`src/rtl/fp_align_pkg.sv`:
```
// Shared constants for the floating-point exponent alignment pipeline.
package fp_align_pkg;

    localparam int GRS_W = 3;

    typedef enum logic [1:0] {
        SEL_NONE = 2'd0,
        SEL_A    = 2'd1,
        SEL_B    = 2'd2
    } sel_e;

endpackage

```
`src/rtl/align_shift.sv`:
```
// Logical right shift of a {mantissa, guard, round, sticky} word, folding every
// bit shifted out into the sticky position.
module align_shift #(
    parameter int W  = 27,
    parameter int SW = 8
) (
    input  logic [W-1:0]  din,
    input  logic [SW-1:0] shamt,
    output logic [W-1:0]  dout
);

    logic [W-1:0] shifted;
    logic [W-1:0] lost_mask;
    logic         lost;

    // Shift amounts >= W saturate naturally: shifted becomes zero and the mask
    // covers every bit, so sticky reduces to the OR of the whole input.
    always_comb begin
        shifted   = din >> shamt;
        lost_mask = ~({W{1'b1}} << shamt);
        lost      = |(din & lost_mask);
        dout      = {shifted[W-1:1], shifted[0] | lost};
    end

endmodule

```
`src/rtl/fp_exp_align.sv`:
```
// Two-stage exponent compare / mantissa align pipeline with valid-ready
// handshaking on both sides.
module fp_exp_align
    import fp_align_pkg::*;
#(
    parameter int EXP_W = 8,
    parameter int MAN_W = 24
) (
    input  logic                   clk,
    input  logic                   rst_n,
    input  logic                   in_valid,
    output logic                   in_ready,
    input  logic [EXP_W-1:0]       exp_a,
    input  logic [EXP_W-1:0]       exp_b,
    input  logic [MAN_W-1:0]       man_a,
    input  logic [MAN_W-1:0]       man_b,
    output logic                   out_valid,
    input  logic                   out_ready,
    output logic [EXP_W-1:0]       out_exp,
    output logic [1:0]             out_select,
    output logic [EXP_W-1:0]       out_shamt,
    output logic [MAN_W+GRS_W-1:0] out_man_a,
    output logic [MAN_W+GRS_W-1:0] out_man_b
);

    localparam int AW = MAN_W + GRS_W;

    logic             vld1_q, vld1_d, vld2_q, vld2_d;
    sel_e             sel1_q, sel1_d, sel2_q, sel2_d;
    logic [EXP_W-1:0] exp1_q, exp1_d, exp2_q, exp2_d;
    logic [EXP_W-1:0] shamt1_q, shamt1_d, shamt2_q, shamt2_d;
    logic [MAN_W-1:0] man_a1_q, man_a1_d, man_b1_q, man_b1_d;
    logic [AW-1:0]    man_a2_q, man_a2_d, man_b2_q, man_b2_d;

    logic             adv1, adv2;
    logic [EXP_W:0]   diff, neg_diff;
    logic [AW-1:0]    sh_in, sh_out;

    // A single shifter serves whichever operand has the smaller exponent;
    // for SEL_NONE the shift amount is zero, so B passes through unchanged.
    assign sh_in = (sel1_q == SEL_A) ? {man_a1_q, {GRS_W{1'b0}}}
                                     : {man_b1_q, {GRS_W{1'b0}}};

    align_shift #(.W(AW), .SW(EXP_W)) u_shift (
        .din   (sh_in),
        .shamt (shamt1_q),
        .dout  (sh_out)
    );

    always_comb begin
        adv2     = !vld2_q || out_ready;
        adv1     = !vld1_q || adv2;
        diff     = {1'b0, exp_a} - {1'b0, exp_b};
        neg_diff = '0 - diff;

        vld1_d   = vld1_q;
        sel1_d   = sel1_q;
        exp1_d   = exp1_q;
        shamt1_d = shamt1_q;
        man_a1_d = man_a1_q;
        man_b1_d = man_b1_q;
        vld2_d   = vld2_q;
        sel2_d   = sel2_q;
        exp2_d   = exp2_q;
        shamt2_d = shamt2_q;
        man_a2_d = man_a2_q;
        man_b2_d = man_b2_q;

        if (adv1) begin
            vld1_d = in_valid;
            if (in_valid) begin
                man_a1_d = man_a;
                man_b1_d = man_b;
                if (diff[EXP_W]) begin
                    sel1_d   = SEL_A;
                    shamt1_d = neg_diff[EXP_W-1:0];
                    exp1_d   = exp_b;
                end else if (diff == '0) begin
                    sel1_d   = SEL_NONE;
                    shamt1_d = '0;
                    exp1_d   = exp_b;
                end else begin
                    sel1_d   = SEL_B;
                    shamt1_d = diff[EXP_W-1:0];
                    exp1_d   = exp_a;
                end
            end
        end

        if (adv2) begin
            vld2_d = vld1_q;
            if (vld1_q) begin
                sel2_d   = sel1_q;
                exp2_d   = exp1_q;
                shamt2_d = shamt1_q;
                man_a2_d = (sel1_q == SEL_A) ? sh_out : {man_a1_q, {GRS_W{1'b0}}};
                man_b2_d = (sel1_q == SEL_B) ? sh_out : {man_b1_q, {GRS_W{1'b0}}};
            end
        end
    end

    always_ff @(posedge clk) begin
        if (!rst_n) begin
            vld1_q   <= 1'b0;
            sel1_q   <= SEL_NONE;
            exp1_q   <= '0;
            shamt1_q <= '0;
            man_a1_q <= '0;
            man_b1_q <= '0;
            vld2_q   <= 1'b0;
            sel2_q   <= SEL_NONE;
            exp2_q   <= '0;
            shamt2_q <= '0;
            man_a2_q <= '0;
            man_b2_q <= '0;
        end else begin
            vld1_q   <= vld1_d;
            sel1_q   <= sel1_d;
            exp1_q   <= exp1_d;
            shamt1_q <= shamt1_d;
            man_a1_q <= man_a1_d;
            man_b1_q <= man_b1_d;
            vld2_q   <= vld2_d;
            sel2_q   <= sel2_d;
            exp2_q   <= exp2_d;
            shamt2_q <= shamt2_d;
            man_a2_q <= man_a2_d;
            man_b2_q <= man_b2_d;
        end
    end

    assign in_ready   = adv1;
    assign out_valid  = vld2_q;
    assign out_exp    = exp2_q;
    assign out_select = sel2_q;
    assign out_shamt  = shamt2_q;
    assign out_man_a  = man_a2_q;
    assign out_man_b  = man_b2_q;

endmodule
```
`config.mk`:
```
export PLATFORM = ihp-sg13g2
export DESIGN_NAME = fp_exp_align
export DESIGN_NICKNAME = d
export VERILOG_FILES = /design/src/rtl/fp_align_pkg.sv /design/src/rtl/align_shift.sv /design/src/rtl/fp_exp_align.sv
export SDC_FILE = /design/constraint.sdc
export NUM_CORES = 1
export LEC_CHECK = 0
export ABC_AREA = 1
export CAP_MARGIN = 0
export CORE_ASPECT_RATIO = 1.5
export CORE_UTILIZATION = 60
export CTS_BUF_LIST = sg13g2_buf_4 sg13g2_buf_8
export DETAILED_ROUTE_END_ITERATION = 8
export DONT_BUFFER_PORTS = 1
export HOLD_SLACK_MARGIN = 0.1
export PLACE_DENSITY = 0.78
export SKIP_LAST_GASP = 1
export SLEW_MARGIN = 10
export SYNTH_ARGS = -nofsm -noshare
export SYNTH_HDL_FRONTEND = slang
export SYNTH_SLANG_ARGS = --single-unit
export TNS_END_PERCENT = 5
```
`constraint.sdc`:
```
create_clock -name clk -period 2.3 [get_ports clk]
set_input_delay 0.23 -clock clk [delete_from_list [all_inputs] [get_ports clk]]
set_output_delay 0.23 -clock clk [all_outputs]
set_load 0.005 [all_outputs]
```
==> results by stage <==
Outcome:
- The run finished, with violations left.
- The checks that failed: max-fanout violations.

Clocking:
- In this run the number of H-tree levels came out at 5.
- The clock drives 140 sinks.
- Clock tree synthesis inserted a total of a little under 50 buffers.
- The tree is rooted in a sg13g2_buf_8.
- TritonCTS built the clock tree.
- The source-to-sink clock delay at the later pin of the worst-skew pair is 0.30 ns.
- The largest buffer count on any clock path is 3.
- After clock tree synthesis, the clock-pin slew on the worst setup and hold paths is roughly 0.03 ns.
- Post-CTS timing repair inserted 0 buffers for setup.
- The count of instances resized after the clock tree is built is 0.

Yosys:
- In this run, synthesis produced a sequential element count of 140.
- The synthesized design devotes to its leading area cell type 44.4% of total area.
- Sorting the synthesized cells by area gives the leading types as sg13g2_dfrbpq_1 44%, sg13g2_o21ai_1 11%, sg13g2_nand2_1 11%.
- The number of distinct library cell variants in the gate-level netlist after synthesis is 28.
- For this run, the register share of the synthesized area comes to around 44%.
- The post-synthesis cell type with the largest combined area is sg13g2_dfrbpq_1.
- The mapped netlist covers ~15,000 sq um.
- The post-synthesis cell count is 1,157.
- The post-synthesis area per instance is between 10 and 15 sq um.
- The number of warnings reported in the yosys synthesis log is 1.

Worst setup path:
- The category of the worst setup path capture point is a flip-flop.
- The startpoint of the lowest-slack register-to-register path is sel1_q[1]$_SDFFE_PN0P_.
- The maximum fanout encountered on the critical timing path is 8.
- The cell family with the largest share of critical-path delay is compound AO/OA/AOI/OAI gates.
- Across all register-to-register paths, the minimum setup slack is 0.21 ns.
- STA classifies the critical path startpoint as a flip-flop.
- The total buffers and inverters traversed by the critical path is 4.
- The endpoint identified for the worst register-to-register timing path is out_man_b[8]$_SDFFE_PN0P_.
- The critical path goes through inv_2 > nand2_2 > buf_1 > buf_1 > buf_1 > nand2_1 > o21ai_1 > o21ai_1 > o21ai_1 > o21ai_1 > a221oi_1 > nand2_1 > nand2_1 > a21oi_1.
- For this design, the slowest cell found on the critical path is sg13g2_a221oi_1.
- For the worst setup path, the data required time is 2.48 ns.
- On the worst path, the slowest cell contributes a delay of between 0.2 and 0.3 ns.
- The length in cells of the worst reg-to-reg path is 14.
- The type of the setup path with the least slack is reg -> reg.
- Data arrives at the worst endpoint at between 2 and 2.5 ns.
- The most frequent cell on the critical path is sg13g2_o21ai_1.

Pwr:
- The worst-case IR drop observed on VDD is 9.38 mV.
- Power spread over the standard cell area amounts to roughly 370 nW/um^2.
- The leakage component of the power is a little over 500 nW.
- The final total power is approximately 0.007 W.

Detailed routing:
- The wire length reported by the detailed router is roughly 40,000 microns.
- The number of iterations in the first detailed-routing pass is 5.
- The average via count per standard cell is 6.24.
- For this block, the initial DRC count from the detailed router was ~800.
- The final route contains between 9k and 10k vias.
- The wire length per cell after detailed routing is around 27 microns.
- The post-detailed-route count of antenna-violating nets is 0.
- The remaining design rule violation count is 0.

Final layout:
- In the layout the commonest cells are 232 x sg13g2_nand2_1, 186 x sg13g2_o21ai_1, 184 x sg13g2_a21oi_1, 140 x sg13g2_dfrbpq_1, 140 x sg13g2_tiehi.
- At the end of the flow, the number of nets in the layout was ~1.5k.
- The number of inserted filler cells in the final layout is roughly 1.2k.
- After the flow finishes, the layout carries non-filler instances totaling approximately 1.4k.
- The area growth from synthesis to layout is 21.4%.
- The post-route netlist has 6.08% of its cells at a drive strength greater than 1.
- Summing all non-filler instances in the final layout gives an area of between 15,000 and 20,000 sq um.
- The repair_antennas step left the layout with diodes totalling 0.
- Leaving out fill and tap cells, the most frequent cell in the layout is sg13g2_nand2_1.

STA:
- Derived from the worst setup path, the maximum achievable clock frequency is around 0.48 GHz.
- Across the routed clock network, the largest skew measured is roughly 0.0067 ns.
- Setup repair after global routing left no endpoint under its margin.
- The max-fanout violation count is 1.
- After routing, the total negative slack on setup checks comes to 0 ns.
- The count of final hold-check violations is 0.
- At the pin with the least slew margin, the transition time is 0.382 ns.
- In this run the tightest slew margin relative to its limit is between 80 and 90%.
- The setup-violating endpoint count in the final report is 0.
- The final number of max-transition violations was 0.
- For the finished layout, the period the worst path requires is roughly 2.1 ns.
- The final critical path takes up roughly 91% of the cycle.

Placed design:
- The count of buffers inserted at the top-level ports is 0.
- After legalization and detailed placement, the total HPWL measured 29,700 microns.
- At the end of routability-driven placement, the weighted congestion stood at 0.577.
- Once placement finished, the instance area stood at between 15,000 and 20,000 sq um.
- The post-placement cell count is between 1k and 1.5k.

Min path:
- The cell depth of the worst hold path is 2.
- The class of the tightest hold or removal check is in -> reg.
- The worst hold path begins at man_a[20].
- The endpoint with the worst hold slack is man_a1_q[20]$_SDFFE_PN0P_.

Floorplanning:
- Once the floorplan was initialized, standard cells occupied between 60% and 70% of the core.
- The vertical die dimension is roughly 230 microns.
- The flow inserted 0 tap cells.
- The number of placed I/O pins is approximately 140.
- The floorplan has just over 50 rows.
- The floorplan die width is 166 microns.
- The total core area is about 25,000 sq um.
- The die covers 38,400 sq um.

Global route:
- The number of antenna violations at the first check in global routing is 0.
- The number of global-route vias before repair is approximately 8.4k.
- After global routing the overflow that remains totals 0.
- The total routing resource utilization after global routing is 13.6%.
- Entering global routing, the biggest net connects 33 pins.
- The global-route wire length before repair is 59,500 microns.

Job:
- Max-cap violations in this run came to 0.
worst max-delay path by stage:
stage,end,depth (start not counted),from
after floorplan,shamt1_q[5]$_SDFFE_PN0P_,20,exp_b[0]
after global placement,out_man_b[17]$_SDFFE_PN0P_,12,sel1_q[0]$_SDFFE_PN0P_
after detailed placement,out_man_b[8]$_SDFFE_PN0P_,14,sel1_q[1]$_SDFFE_PN0P_
after CTS,out_man_b[8]$_SDFFE_PN0P_,14,sel1_q[1]$_SDFFE_PN0P_
after global routing,out_man_b[8]$_SDFFE_PN0P_,14,sel1_q[1]$_SDFFE_PN0P_
final,out_man_b[8]$_SDFFE_PN0P_,14,sel1_q[1]$_SDFFE_PN0P_
cell type report:
class,instances,area (sq um),area share (%)
Multi-Input combinational cell,815,7150,38.2
Tie cell,140,1020,5.42
Inverter,116,650,3.47
Timing Repair Buffer,175,1840,9.83
Clock inverter,12,65.3,0.349
Sequential cell,140,6860,36.6
Clock buffer,49,1160,6.17
cell families after synthesis:
family / share of synthesized area, %
flip-flops: 44.4
buffers and inverters: 9.15
AND/OR/NAND/NOR: 19.5
other: 0.0470
AO/OA/AOI/OAI: 25.4
XOR/XNOR: 1.13
multiplexers: 0.353
power by group:
| group | switching (W) | internal, W |
|---|---|---|
| Combinational | 0.000664 | 0.000339 |
| Sequential | 0.0000815 | 0.00348 |
| Clock | 0.000841 | 0.00157 |
metal layers:
layer	global-route usage (%)	up-vias	routed length, microns
Metal4	2.84	13	4830
Metal5	0	-	108
Metal1	-	4381	-
Metal2	36.8	4079	19400
Metal3	17.6	562	15200
through the flow:
step	util (%)	setup slack, ns	hold slack, ns
floorplan	-	0.855	0.273
global placement	65.4	0.414	0.292
detailed placement	65.4	0.361	0.298
CTS	74.1	0.290	0.102
global route	74.5	0.0984	0.101
finish	74.5	0.214	0.105
flip-flops by register name, summed over array words and instances, names as in the netlist, 8 cells and up:
| register | count |
|---|---|
| exp1_q | 8 |
| man_a1_q | 24 |
| man_b1_q | 24 |
| out_exp | 8 |
| out_man_a | 27 |
| out_man_b | 27 |
| out_shamt | 8 |
| shamt1_q | 8 |
timing repair:
item                       4_1_cts  5_1_grt
hold endpoints to repair        54        1
hold buffers                    59        1
setup endpoints to repair        0        0
synthesized netlist by cell type:
cell type and n:
sg13g2_nand2_1 232, sg13g2_o21ai_1 186, sg13g2_a21oi_1 184, sg13g2_dfrbpq_1 140, sg13g2_inv_1 108, sg13g2_buf_1 66
sg13g2_nor2_1 53, sg13g2_nand3_1 35, sg13g2_a22oi_1 24, sg13g2_nand2b_1 17, sg13g2_a21o_1 13, sg13g2_nand2_2 12
sg13g2_nor2b_1 10, sg13g2_xnor2_1 9, sg13g2_and2_1 7, sg13g2_buf_2 7, sg13g2_buf_4 7, sg13g2_inv_2 7
sg13g2_nand4_1 7, sg13g2_a21oi_2 6, sg13g2_nor2_2 6, sg13g2_buf_8 5, sg13g2_nor3_1 5, sg13g2_a221oi_1 3
sg13g2_mux2_1 3, sg13g2_xor2_1 3, sg13g2_inv_4 1, sg13g2_tiehi 1
Note: power is estimated with default switching activity, not from simulation.
